`config.mk`:
```
export PLATFORM = asap7
export DESIGN_NAME = avalon_mem_arbiter
export DESIGN_NICKNAME = d
export VERILOG_FILES = /design/src/rtl/avalon_mem_arbiter.sv
export SDC_FILE = /design/constraint.sdc
export NUM_CORES = 1
export LEC_CHECK = 0
export BUFFER_PORTS_ARGS = -buffer_cell BUFx4_ASAP7_75t_R
export CAP_MARGIN = 0
export CORE_MARGIN = 1.2
export CORE_UTILIZATION = 50
export CORNER = TC
export CTS_CLUSTER_SIZE = 20
export DETAILED_ROUTE_END_ITERATION = 6
export HOLD_SLACK_MARGIN = 12.0
export PLACE_DENSITY = 0.83
export SYNTH_ARGS = -nofsm -noshare
export SYNTH_HDL_FRONTEND = slang
export SYNTH_SLANG_ARGS = --single-unit
```
`constraint.sdc`:
```
# times in ps, capacitances in fF
create_clock -name CLK -period 350 [get_ports CLK]
set_clock_uncertainty 15 [all_clocks]
set_input_delay 87.5 -clock CLK [delete_from_list [all_inputs] [get_ports CLK]]
set_output_delay 87.5 -clock CLK [all_outputs]
set_load 1 [all_outputs]
```
`src/rtl/avalon_mem_arbiter.sv`:
```
// Two-requester (fetch / data) arbiter onto a single Avalon-MM master port, data-priority with a starvation guard.
// Optional waitrequest timeout abort is compiled in with `define AVALON_ARB_TIMEOUT_EN.
module avalon_mem_arbiter #(
  parameter int STARVE_MAX = 4,
  parameter int TIMEOUT    = 256
) (
  input  logic        CLK,
  input  logic        RST,
  input  logic        i_req,
  input  logic [31:0] i_addr,
  output logic [31:0] i_rdata,
  output logic        i_done,
  input  logic        d_rd,
  input  logic        d_wr,
  input  logic [31:0] d_addr,
  input  logic [31:0] d_wdata,
  output logic [31:0] d_rdata,
  output logic        d_done,
  output logic [31:0] avm_address,
  output logic        avm_read,
  output logic        avm_write,
  output logic [31:0] avm_writedata,
  output logic [3:0]  avm_byteenable,
  input  logic [31:0] avm_readdata,
  input  logic        avm_waitrequest,
  output logic        busy,
  output logic        err
);
  localparam int SW = $clog2(STARVE_MAX + 1);
  localparam logic [SW-1:0] STARVE_LIM = SW'(STARVE_MAX);

  typedef enum logic [1:0] {S_IDLE, S_I_BUS, S_D_BUS, S_RESP} state_t;

  state_t        r_state, w_next;
  logic          w_d_req, w_in_bus, w_grant_d, w_grant_i, w_fin, w_tmo;
  logic [SW-1:0] r_starve;
  logic          r_own_d;
  logic [31:0]   r_addr, r_wdata, r_i_rdata, r_d_rdata;
  logic          r_rd, r_wr, r_i_done, r_d_done, r_busy;

  assign w_d_req  = d_rd | d_wr;
  assign w_in_bus = (r_state == S_I_BUS) || (r_state == S_D_BUS);

  always_ff @(posedge CLK) begin
    if (RST) r_state <= S_IDLE;
    else     r_state <= w_next;
  end

  always_comb begin
    w_next    = r_state;
    w_grant_d = 1'b0;
    w_grant_i = 1'b0;
    w_fin     = 1'b0;
    case (r_state)
      S_IDLE: begin
        // Data wins unless it has starved a waiting fetch for STARVE_MAX grants
        if (w_d_req && ((r_starve < STARVE_LIM) || !i_req)) begin
          w_next    = S_D_BUS;
          w_grant_d = 1'b1;
        end else if (i_req) begin
          w_next    = S_I_BUS;
          w_grant_i = 1'b1;
        end
      end
      S_I_BUS, S_D_BUS: begin
        if (!avm_waitrequest) begin
          w_next = S_RESP;
          w_fin  = 1'b1;
        end else if (w_tmo) begin
          w_next = S_RESP;
        end
      end
      S_RESP:  w_next = S_IDLE;
      default: w_next = S_IDLE;
    endcase
  end

  always_ff @(posedge CLK) begin
    if (RST) begin
      r_addr    <= '0;
      r_wdata   <= '0;
      r_rd      <= 1'b0;
      r_wr      <= 1'b0;
      r_own_d   <= 1'b0;
      r_starve  <= '0;
      r_i_rdata <= '0;
      r_d_rdata <= '0;
      r_i_done  <= 1'b0;
      r_d_done  <= 1'b0;
      r_busy    <= 1'b0;
    end else begin
      r_i_done <= 1'b0;
      r_d_done <= 1'b0;
      r_busy   <= (w_next != S_IDLE);
      if (w_grant_d) begin
        r_addr  <= d_addr;
        r_wdata <= d_wdata;
        r_wr    <= d_wr;
        r_rd    <= ~d_wr;
        r_own_d <= 1'b1;
        if (i_req && (r_starve < STARVE_LIM)) r_starve <= r_starve + SW'(1);
      end
      if (w_grant_i) begin
        r_addr   <= i_addr & 32'hFFFF_FFFC;
        r_wr     <= 1'b0;
        r_rd     <= 1'b1;
        r_own_d  <= 1'b0;
        r_starve <= '0;
      end
      if (w_fin) begin
        r_rd <= 1'b0;
        r_wr <= 1'b0;
        if (r_own_d) begin
          r_d_done <= 1'b1;
          if (!r_wr) r_d_rdata <= avm_readdata;
        end else begin
          r_i_done  <= 1'b1;
          r_i_rdata <= avm_readdata;
        end
      end else if (w_in_bus && avm_waitrequest && w_tmo) begin
        r_rd <= 1'b0;
        r_wr <= 1'b0;
        if (r_own_d) begin
          r_d_done  <= 1'b1;
          r_d_rdata <= 32'hDEAD_BEEF;
        end else begin
          r_i_done  <= 1'b1;
          r_i_rdata <= 32'hDEAD_BEEF;
        end
      end
    end
  end

`ifdef AVALON_ARB_TIMEOUT_EN
  logic [15:0] r_wait_cnt;
  logic        r_err;

  assign w_tmo = w_in_bus && avm_waitrequest && (r_wait_cnt == 16'(TIMEOUT - 1));

  always_ff @(posedge CLK) begin
    if (RST) begin
      r_wait_cnt <= '0;
      r_err      <= 1'b0;
    end else begin
      if (w_in_bus && avm_waitrequest && !w_tmo) r_wait_cnt <= r_wait_cnt + 16'd1;
      else                                        r_wait_cnt <= '0;
      if (w_tmo) r_err <= 1'b1;
    end
  end

  assign err = r_err;
`else
  // No abort path: TIMEOUT only matters when the wait counter is built
  assign w_tmo = (TIMEOUT < 0);
  assign err   = 1'b0;
`endif

  assign avm_address    = r_addr;
  assign avm_read       = r_rd;
  assign avm_write      = r_wr;
  assign avm_writedata  = r_wdata;
  assign avm_byteenable = 4'hF;
  assign i_rdata        = r_i_rdata;
  assign i_done         = r_i_done;
  assign d_rdata        = r_d_rdata;
  assign d_done         = r_d_done;
  assign busy           = r_busy;

endmodule
```
## Yosys cells after proc, flatten, opt, wreduce, memory -nomap -nowiden

Cells that the tools add are included.

- Output and inout bits: 138
- Register bits: 139

- Add/subtract/negate cells: 1
- Muxes and demuxes: 22
- Magnitude comparators: 1
- Bitwise operators: 5
- Eq/ne operators: 3
- Reductions and logical operators: 15

Operator list:

| operator | number |
|---|---|
| $mux 32 | 7 |
| $mux 1 | 11 |
| $reduce_or 2->1 | 4 |
| $mux 2 | 3 |
| $pmux 2 s3 | 1 |
| $eq 2x2->1 const B | 2 |
| $not 1->1 | 4 |
| $reduce_and 2->1 | 2 |
| $reduce_bool 2->1 | 2 |
| $add 3x1->3 const B | 1 |
| $lt 3x3->1 const B | 1 |
| $reduce_and 3->1 | 1 |
| $reduce_or 3->1 | 1 |
| $eq 2x1->1 const B | 1 |
| $logic_and 1x1->1 | 2 |
| $logic_not 2->1 | 1 |
| $logic_not 1->1 | 1 |
| $logic_or 1x1->1 | 1 |
| $or 1x1->1 | 1 |

## Longest topological paths before layout

Gate-level depths: netlist (run 1).

- Depth after elaboration: 7
- Mapped depth: 6

## Worst setup path before layout (run 1)

OpenSTA, ideal clock, no wires.

- Path kind: input -> register
- Start point: input port RST
- End point: register r_addr[14], in the netlist avm_address[14]
- Stages on the path: 5
- Setup slack: 83.5 ps
- Data arrival time: 235.7 ps
- Path through: BUFx2 INVx1 BUFx2 BUFx2 AND2x4

RTL lines:

| item | line | RTL |
|---|---|---|
| from (decl) | 8 | `input logic RST,` |
| to (signal assigned) | 96 | `r_addr <= d_addr;` |
| to (signal assigned) | 104 | `r_addr <= i_addr & 32'hFFFF_FFFC;` |
| to (decl) | 38 | `logic [31:0] r_addr, r_wdata, r_i_rdata, r_d_rdata;` |

No word-level cell between the ends.

## Worst setup path after layout (run 1)

- Start point: register r_state[0]
- End point: register r_i_rdata[5], in the netlist i_rdata[5]

- Cells in the longest elaborated chain, start to end: 4

RTL lines:

| item | line | RTL |
|---|---|---|
| from (decl) | 34 | `state_t r_state, w_next;` |
| from (signal assigned) | 46 | `else r_state <= w_next;` |
| $eq 2x1->1 / $eq 2x2->1 (equally long branches) | 54 | `case (r_state)` |
| $reduce_or 2->1 * | 54 |  |
| $mux 1 * | 54 |  |
| $reduce_and 2->1 (no source line) * | n/a |  |
| to (signal assigned) | 118 | `r_i_rdata <= avm_readdata;` |
| to (decl) | 38 |  |

Every way passes the cells marked *; elsewhere a longest branch is shown, timed or not.
A chain may end at the register's enable or synchronous reset.

==> results.ini, run 1 <==
[outcome]
status = completed

[critical_path]
critical_path.max_fanout = 28
critPathRequiredTime_ps = 403
cp_data_arrival_time_ps = 365
cp-start-kind = register
critPathKind = register to register
rrSetupSlack_ps = 38
worstReg2RegEnd = i_rdata[5]
worstRegToRegCells = 5
cp-end-kind = register
rr_startpoint = r_state[0]

[placement]
io_buffer_count = 264
placed_area_um2 = 111
hpwlAfterDp_mm = 1.58
place_congestion = 0.549
dp_slack_ps = 24.6

[logic_synthesis]
synth-async-reset-ratio_pct = 0
synthTopCellsByCount = 141 x INVx1, 139 x DFFHQNx1, 100 x OA211x2
synth_top_area_cell = DFFHQNx1
synth_area_leaders = DFFHQNx1 48%, OA211x2 14%, INVx1 7.3%
ys.flop_type = DFFHQNx1
yosysMostFrequentCell = INVx1
yosysWarnings = 1
avgSynthCellArea_um2 = 0.135
ys_ff_latch = 139
yosysSeqAreaShare_pct = 47.9
synthCells = 628
synthesis.area_um2 = 84.6
netlist.area_leader.share_pct = 47.9
synth_cell_types = 27

[pwr]
p_seq_share_pct = 39.9
combPwrFrac_pct = 26.3
internal_power_mw = 1.13
power.density_nw_per_um2 = 12700
swShare_pct = 24.0
leakagePower_nw = 120
peakVddDrop_uv = 3830
power_switching_mw = 0.356
pwr-share-clk_pct = 33.7

[timing]
rsz0062_at_grt = no
max_freq_mhz = 3200
timing.final.ws_setup_ps = 37.9
setup_tns_ps = 0
setup_viol = 0
relSlewSlack_pct = 61.4
hold_viol = 0
worstMarginPinSlew_ps = 123
drv_slew = 0
finalCriticalPeriod_ps = 312
final.period_utilization_pct = 89.2

[floorplanning]
placeableCoreArea_um2 = 164
fp.dieW_um = 15.4
initial_core_util_pct = 51.4
die_area_um2 = 237
num_rows = 47
pin_count = 272
die_h_um = 15.4

[global_route]
grt_pass1_wl_mm = 3.15
grt_pass1_vias = 6232
grt_max_degree = 65
grt_overflow_total = 0
grt_use_total_pct = 10.2

[route]
antenna_left = 0
dr_total_vias = 6508
wl_m2_um = 730
wl_per_cell_um = 2.04
wl_m3_um = 868
vias_per_cell = 6.61
drt-initial-drc-count = 148
wirelength_mm = 2.01
drt_pass1_iterations = 4
wl_m4_um = 269
drcViolationCount = 0

[layout]
seqCellArea_um2 = 40.5
layout.nets = 1013
fill_cells = 769
drive_above_1_share_pct = 57.9
n_antenna_cell = 0
area_delta_synth_final_pct = 38.5
design_area_um2 = 117
final_util_pct = 71.2
multi_input_area_um2 = 33.0

[worst_hold_path]
hold_depth = 3
min_to = avm_read
worstHoldStart = d_wr
hp-class = input pin to register

[cts]
clock_sinks = 139
clockRootBuffer = BUFx4
numCtsBuffers = 17
postCtsSetupBuffers = 0
path_clk_slew_ps = 14
clk_path_buf_depth = 2
htree_levels = 4
clk_latency_ps = 82
cts_tree = built

[run]
cap_viol_max_count = 0

-- layout make-up --
class	count	share of cell area, %
Sequential cell	139	34.6
Inverter	141	5.29
Clock inverter	1	0.0871
Clock buffer	30	4.79
Multi-Input combinational cell	295	28.2
Tap cell	94	2.34
Tie cell	5	0.187
Timing Repair Buffer	280	24.5
-- through the flow --
stage	instances	power [mW]	hold slack (ps)
after floorplan	631	0.853	47.1
after global placement	953	0.991	49.4
after global routing	985	1.52	22.9
final	985	1.48	26.7
after detailed placement	953	0.998	50.5
after CTS	984	1.49	12.6
-- how the worst max path moves through the flow --
| stage | to | depth (start not counted) | startpoint |
|---|---|---|---|
| global route | i_rdata[3] | 5 | r_state[0] |
| finish | i_rdata[5] | 5 | r_state[0] |
| detailed placement | avm_address[0] | 5 | i_req |
| global placement | avm_address[0] | 5 | i_req |
| floorplan | avm_address[14] | 5 | RST |
| CTS | i_rdata[5] | 5 | r_state[0] |
-- power groups by stage --
stage / logic (mW) / clock network [mW] / registers [mW]
2_1_floorplan: 0.249 / 0 / 0.604
3_3_place_gp: 0.385 / 0 / 0.606
3_5_place_dp: 0.391 / 0 / 0.607
4_1_cts: 0.393 / 0.505 / 0.593
5_1_grt: 0.410 / 0.520 / 0.595
6_report: 0.391 / 0.501 / 0.593
-- placed cells by master, fill, tap and decap left out, types with 5 or more instances in the layout --
master,instances
AND2x2,12
AND2x4,20
AO222x2,30
BUFx10,19
BUFx2,5
BUFx3,8
BUFx4,265
BUFx6f,7
DFFHQNx1,139
INVx1,140
NAND2x1,67
OA211x2,100
OA21x2,6
OR2x2,35
OR3x1,5
-- state kept, by name, indices dropped and copies added (netlist names) --
name,count
avm_read,1
r_state,2
i_done,1
r_own_d,1
avm_write,1
avm_writedata,32
busy,1
r_starve,3
d_done,1
d_rdata,32
avm_address,32
i_rdata,32
-- layer usage --
| metal | GRT usage, % | part of all wire (%) | vias to the layer above |
|---|---|---|---|
| M5 | 4.82 | 6.9 | 2 |
| M6 | 0 | 0 | 0 |
| M7 | 0 | 0 | - |
| M3 | 18.2 | 43 | 487 |
| M1 | - | - | 2549 |
| M4 | 6.02 | 13 | 159 |
| M2 | 21.3 | 36 | 3311 |
-- worst max-delay path, stage by stage (launching register included) --
cell and delay (ps):
DFFHQNx1 72, XNOR2x1 39, OR3x1 69, BUFx6f 49, NAND2x1 18, OA211x2 28
-- kinds of logic (layout without fill, tap and decap cells) --
family	after synthesis	after routing	synth area share, %
XOR/XNOR	1	1	0.207
buffers and inverters	192	452	13.0
AND/OR/NAND/NOR	149	149	16.8
flip-flops	139	139	47.9
AO/OA/AOI/OAI	145	145	22.0
other	2	5	0.103
-- what timing repair did --
item | CTS | global route
hold buffers | 0 | 1
resized for setup | 0 | 0
hold endpoints to repair | 0 | 1
Power figures use the tool's default switching activity.
==> inputs of run 2 (changes only) <==
--- a/config.mk
+++ b/config.mk
@@ -7,7 +7,6 @@
 export LEC_CHECK = 0
 export BUFFER_PORTS_ARGS = -buffer_cell BUFx4_ASAP7_75t_R
 export CAP_MARGIN = 0
-export CORE_MARGIN = 1.2
 export CORE_UTILIZATION = 50
 export CORNER = TC
 export CTS_CLUSTER_SIZE = 20
==> run 2 against run 1 <==
  * Sequential power is essentially flat
  * Maximum frequency grew 2.0%
  * Critical path type unchanged
  * Critical path depth is the same
  * Clock power shrank 3%
  * First-iteration DRC count grew 8.1%
  * Sequential cell count is the same
  * Routed wire length shrank 3.6%
  * Final cell count shrank 0.20%
  * Non-clock buffer count shrank 2
  * Global-route usage grew 0.28 points
  * Core utilization shrank 0.14 points
  * Largest power group unchanged
  * Die area shrank 5.1%
==> results.ini, run 2 (synthesis results as in run 1) <==
[cts]
numCtsBuffers = 17  ; unchanged
clk_latency_ps = 82  ; about the same
htree_levels = 4  ; unchanged
clk_path_buf_depth = 2  ; unchanged
path_clk_slew_ps = 14  ; about the same
clock_sinks = 139  ; unchanged
clockRootBuffer = BUFx4  ; unchanged
postCtsSetupBuffers = 0  ; unchanged
cts_resized = 0  ; unchanged
cts_tree = built  ; unchanged

[timing]
final.period_utilization_pct = 87.4  ; was 89.2%
hold_viol = 0  ; unchanged
finalCriticalPeriod_ps = 306  ; was 312 ps
relSlewSlack_pct = 58.6  ; was 61.4%
setup_tns_ps = 0  ; unchanged
setup_viol = 0  ; unchanged
max_freq_mhz = 3270  ; was 3200 MHz
rsz0062_at_grt = no  ; unchanged
worstMarginPinSlew_ps = 133  ; was 123 ps
drv_slew = 0  ; unchanged
timing.final.ws_setup_ps = 44.0  ; was 37.9 ps

[outcome]
status = completed  ; unchanged

[placement]
dp_slack_ps = 24.9  ; was 24.6 ps
place_congestion = 0.573  ; was 0.549
placed_area_um2 = 111  ; about the same
hpwlAfterDp_mm = 1.50  ; was 1.58 mm
io_buffer_count = 264  ; unchanged

[route]
dr_total_vias = 6393  ; was 6,508
wirelength_mm = 1.94  ; was 2.01 mm
drt_pass1_iterations = 4  ; unchanged
wl_m4_um = 287  ; was 269 um
wl_per_cell_um = 1.97  ; was 2.04 um
drcViolationCount = 0  ; unchanged
antenna_left = 0  ; unchanged
vias_per_cell = 6.50  ; was 6.61
wl_m2_um = 698  ; was 730 um
drt-initial-drc-count = 160  ; was 148
wl_m3_um = 826  ; was 868 um

[pwr]
pwr-share-clk_pct = 33.1  ; was 33.7%
p_seq_share_pct = 40.3  ; was 39.9%
power_switching_mw = 0.356  ; about the same
swShare_pct = 24.2  ; was 24.0%
internal_power_mw = 1.12  ; was 1.13 mW
finalPower_mw = 1.47  ; was 1.48 mW
combPwrFrac_pct = 26.6  ; was 26.3%
power.density_nw_per_um2 = 12600  ; was 12,700 nW/um^2
peakVddDrop_uv = 4150  ; was 3830 uV
leakagePower_nw = 119  ; was 120 nW

[floorplanning]
pin_count = 272  ; unchanged
die_h_um = 15.0  ; was 15.4 um
fp.dieW_um = 15.0  ; was 15.4 um
initial_core_util_pct = 51.4  ; unchanged
num_rows = 47  ; unchanged
die_area_um2 = 225  ; was 237 um^2
placeableCoreArea_um2 = 164  ; unchanged

[critical_path]
crit_path_top_delay_cell = DFFHQNx1  ; unchanged
critPathKind = register to register  ; unchanged
path_cells = XNOR2x1 > OR3x1 > BUFx10 > NAND2x1 > OA211x2  ; was XNOR2x1 > OR3x1 > BUFx6f > NAND2x1 > OA211x2
cp-start-kind = register  ; unchanged
cpPeakStageDelay_ps = 72  ; about the same
cp-end-kind = register  ; unchanged
rrSetupSlack_ps = 44  ; was 38 ps
cpLargestDelayFamily = flip-flops  ; was simple AND/OR/NAND/NOR gates
rr_startpoint = r_state[1]  ; was r_state[0]
critical_path.max_fanout = 65  ; was 28
cp_data_arrival_time_ps = 358  ; was 365 ps
critPathRequiredTime_ps = 402  ; was 403 ps
critical_path_buf_inv_count = 1  ; unchanged
critPathLaunch = r_state[1]  ; was r_state[0]

[worst_hold_path]
worstHoldStart = d_wr  ; unchanged
hp-class = input pin to register  ; unchanged

[global_route]
grt_pass1_wl_mm = 3.07  ; was 3.15 mm
grt_max_degree = 66  ; was 65
grt_pass1_vias = 6347  ; was 6,232
grt_overflow_total = 0  ; unchanged
grt_use_total_pct = 10.5  ; was 10.2%

[layout]
drive_above_1_share_pct = 57.8  ; was 57.9%
fill_cells = 786  ; was 769
seqCellArea_um2 = 40.5  ; unchanged
layout_commonest_cell = BUFx4  ; unchanged
final_cell_mix = 265 x BUFx4, 140 x INVx1, 139 x DFFHQNx1  ; unchanged
area_delta_synth_final_pct = 38.2  ; was 38.5%
layout.nets = 1011  ; was 1,013
design_area_um2 = 117  ; about the same
multi_input_area_um2 = 33.0  ; unchanged
n_antenna_cell = 0  ; unchanged

[run]
cap_viol_max_count = 0  ; unchanged

-- run 2: changes by cell type in the layout (fill, tap and decap cells not counted) --
cell / previous run / this run
BUFx2: 5 / 6
BUFx3: 8 / 5
BUFx4f: 4 / 3
INVx3: 1 / 2
-- run 2: per-layer routing --
metal	GRT usage, %	share of wire (%)
M2	22.2	36
M3	18.4	43
M4	6.56	15
M5	4.81	6.3
M6	0	0
M7	0	0
-- run 2: power by group through the flow --
stage / clock network [mW] / logic (mW) / registers, mW
global placement: 0 / 0.385 / 0.607
floorplan: 0 / 0.249 / 0.604
global route: 0.507 / 0.408 / 0.595
CTS: 0.492 / 0.393 / 0.593
finish: 0.487 / 0.391 / 0.593
detailed placement: 0 / 0.390 / 0.607
-- run 2: final timing paths --
check	endpoint	cells after the start
worst max register to register	i_rdata[6]	5
worst min-delay path	avm_read	3
worst min register to register	d_done	2
worst max-delay path	i_rdata[6]	5
-- run 2: cell type report --
| type | count | area share [%] |
|---|---|---|
| tap | 94 | 2.34 |
| tie | 5 | 0.187 |
| clock buffer | 29 | 4.59 |
| timing repair buffer | 278 | 24.5 |
| sequential | 139 | 34.7 |
| multi-input combinational | 295 | 28.2 |
| clock inverter | 2 | 0.150 |
| inverter | 141 | 5.30 |
-- run 2: timing repair --
action | 4_1_cts | 5_1_grt
setup endpoints to repair | 0 | 0
hold buffers | 1 | 0
hold endpoints to repair | 1 | 0
-- run 2: tightest hold or removal path, stage by stage --
cell     delay, ps
BUFx4           23
NAND2x1          9
AND4x1          16
-- run 2: through the flow --
step / hold WS, ps / std cells / utilization, %
final: 27.4 / 983 / 71.1
after global routing: 22.8 / 983 / 71.1
after CTS: 24.1 / 983 / 71.1
after detailed placement: 51.1 / 951 / 67.7
after global placement: 49.7 / 951 / 67.7
after floorplan: 47.1 / 631 / -
==> inputs of run 3 (changes only) <==
--- a/config.mk
+++ b/config.mk
@@ -11,8 +11,10 @@
 export CORNER = TC
 export CTS_CLUSTER_SIZE = 20
 export DETAILED_ROUTE_END_ITERATION = 6
+export GPL_TIMING_DRIVEN = 0
 export HOLD_SLACK_MARGIN = 12.0
 export PLACE_DENSITY = 0.83
+export SLEW_MARGIN = 25
 export SYNTH_ARGS = -nofsm -noshare
 export SYNTH_HDL_FRONTEND = slang
 export SYNTH_SLANG_ARGS = --single-unit
==> run 3 against run 2 <==
  * Worst hold slack lost 0.90 ps
  * Cell area grew 2.5%
  * Critical endpoint is now d_rdata[3]
  * Routed wire length grew 7.2%
  * Largest cell class unchanged
  * Die area stayed put
  * Power increased by 1.0%
  * Core utilization rose by 1.8 points
  * Critical path depth increased by 1
  * Global-route usage rose by 0.77 points
  * Sequential power is essentially flat
  * First-iteration DRC count rose by 4.4%
  * Count of clock-buffer cells in the layout fell by 1
  * Sequential share of layout area is 0.84 points lower
==> results.ini, run 3 (synthesis results as in run 1) <==
[outcome]
status = completed  ; unchanged

[critical_path]
cp-end-kind = register  ; unchanged
crit_path_top_delay_cell = DFFHQNx1  ; unchanged
cpLargestDelayFamily = flip-flops  ; unchanged
critPathRequiredTime_ps = 403  ; was 402 ps
cp-start-kind = register  ; unchanged
critical_path.max_fanout = 10  ; was 65
cpPeakStageDelay_ps = 72  ; about the same
crit_top_cell = BUFx6f
critPathKind = register to register  ; unchanged
cp_data_arrival_time_ps = 336  ; was 358 ps
path_cells = XNOR2x1 > OR4x1 > BUFx6f > BUFx6f > NAND2x1 > OA211x2  ; was XNOR2x1 > OR3x1 > BUFx10 > NAND2x1 > OA211x2
critical_path_buf_inv_count = 2  ; was 1

[pwr]
finalPower_mw = 1.49  ; was 1.47 mW
peakVddDrop_uv = 4570  ; was 4150 uV
leakagePower_nw = 124  ; was 119 nW
power.density_nw_per_um2 = 12400  ; was 12,600 nW/um^2

[timing]
worstMarginPinSlew_ps = 60.9  ; was 133 ps
max_freq_mhz = 3530  ; was 3270 MHz
setup_tns_ps = 0  ; unchanged
final.period_utilization_pct = 81.0  ; was 87.4%
finalCriticalPeriod_ps = 284  ; was 306 ps
hold_viol = 0  ; unchanged
rsz0062_at_grt = no  ; unchanged
drv_slew = 0  ; unchanged
setup_viol = 0  ; unchanged
relSlewSlack_pct = 81.0  ; was 58.6%

[layout]
final_cell_mix = 264 x BUFx4, 141 x INVx1, 139 x DFFHQNx1  ; was 265 x BUFx4, 140 x INVx1, 139 x DFFHQNx1
drive_above_1_share_pct = 59.4  ; was 57.8%
layout_commonest_cell = BUFx4  ; unchanged
area_delta_synth_final_pct = 41.7  ; was 38.2%
n_antenna_cell = 0  ; unchanged
finalNonFillerCells = 1019  ; was 983
layout.nets = 1048  ; was 1,011

[route]
vias_per_cell = 6.49  ; was 6.50
drt-initial-drc-count = 167  ; was 160
antenna_left = 0  ; unchanged
dr_total_vias = 6617  ; was 6,393
drcViolationCount = 0  ; unchanged
wirelength_mm = 2.08  ; was 1.94 mm
wl_per_cell_um = 2.04  ; was 1.97 um
drt_pass1_iterations = 4  ; unchanged

[floorplanning]
pin_count = 272  ; unchanged
fp.dieW_um = 15.0  ; unchanged
die_h_um = 15.0  ; unchanged
initial_core_util_pct = 51.4  ; unchanged
num_rows = 47  ; unchanged
die_area_um2 = 225  ; unchanged
placeableCoreArea_um2 = 164  ; unchanged

[cts]
cts_resized = 0  ; unchanged
path_clk_slew_ps = 14  ; about the same
clk_path_buf_depth = 2  ; unchanged
clk_latency_ps = 82  ; about the same
cts_tree = built  ; unchanged
clock_sinks = 139  ; unchanged
numCtsBuffers = 17  ; unchanged
postCtsSetupBuffers = 0  ; unchanged
htree_levels = 4  ; unchanged
clockRootBuffer = BUFx4  ; unchanged

[global_route]
grt_max_degree = 17  ; was 66
grt_use_total_pct = 11.2  ; was 10.5%
grt_overflow_total = 0  ; unchanged
grt_pass1_vias = 6603  ; was 6,347
grt_pass1_wl_mm = 3.27  ; was 3.07 mm

[placement]
hpwlAfterDp_mm = 1.67  ; was 1.50 mm
io_buffer_count = 263  ; was 264
dp_cells = 988  ; was 951
place_congestion = 0.594  ; was 0.573

[run]
cap_viol_max_count = 0  ; unchanged

[worst_hold_path]
hp-class = input pin to register  ; unchanged

==> run 3: worst register-to-register path, stage delays in order (launching register included) <==
cell and delay, ps:
DFFHQNx1 72, XNOR2x1 38, OR4x1 45, BUFx6f 26
BUFx6f 28, NAND2x1 17, OA211x2 29
==> run 3: cell type report <==
class / count / area, um^2
Fill cell: 779 / 44.6
Sequential cell: 139 / 40.5
Multi-Input combinational cell: 295 / 33.0
Timing Repair Buffer: 264 / 26.9
Inverter: 141 / 6.17
Clock buffer: 28 / 5.28
Buffer: 51 / 4.80
Tap cell: 94 / 2.74
Tie cell: 5 / 0.219
Clock inverter: 2 / 0.175
==> run 3: worst paths after layout <==
kind | from | endpoint | slack, ps | cells after the start
setup reg to reg | r_state[1] | d_rdata[3] | 66 | 6
hold / removal | d_wr | avm_read | 26 | 3
setup / recovery | r_state[1] | d_rdata[3] | 66 | 6
hold reg to reg | r_own_d | d_done | 45 | 2
==> run 3: metal layers <==
| layer | routed length [um] | global-route usage (%) | share of wire, % | up-vias |
|---|---|---|---|---|
| M1 | - | - | - | 2618 |
| M6 | 0 | 0 | 0 | 0 |
| M5 | 110 | 4.31 | 5.3 | 0 |
| M4 | 320 | 7.17 | 15 | 122 |
| M2 | 716 | 22.8 | 35 | 3328 |
| M7 | 0 | 0 | 0 | - |
| M3 | 927 | 21.2 | 45 | 549 |
==> run 3: stage by stage <==
step	utilization (%)	area [um^2]	setup WS, ps	hold WS (ps)
floorplan	-	84.7	83.5	47.1
global placement	69.5	114	45.8	48.9
detailed placement	69.5	114	43.5	48.9
CTS	72.8	120	65.1	13.5
global route	72.9	120	58.6	22.8
finish	72.9	120	66.4	26.5
==> run 3: timing repair <==
item,4_1_cts,5_1_grt
endpoints found under the setup margin,0,0
hold buffers,0,1
endpoints found under the hold margin,0,1
==> run 3: power by group <==
group	internal, mW	switching, mW
Sequential	0.565	0.0282
Combinational	0.250	0.159
Clock	0.308	0.175
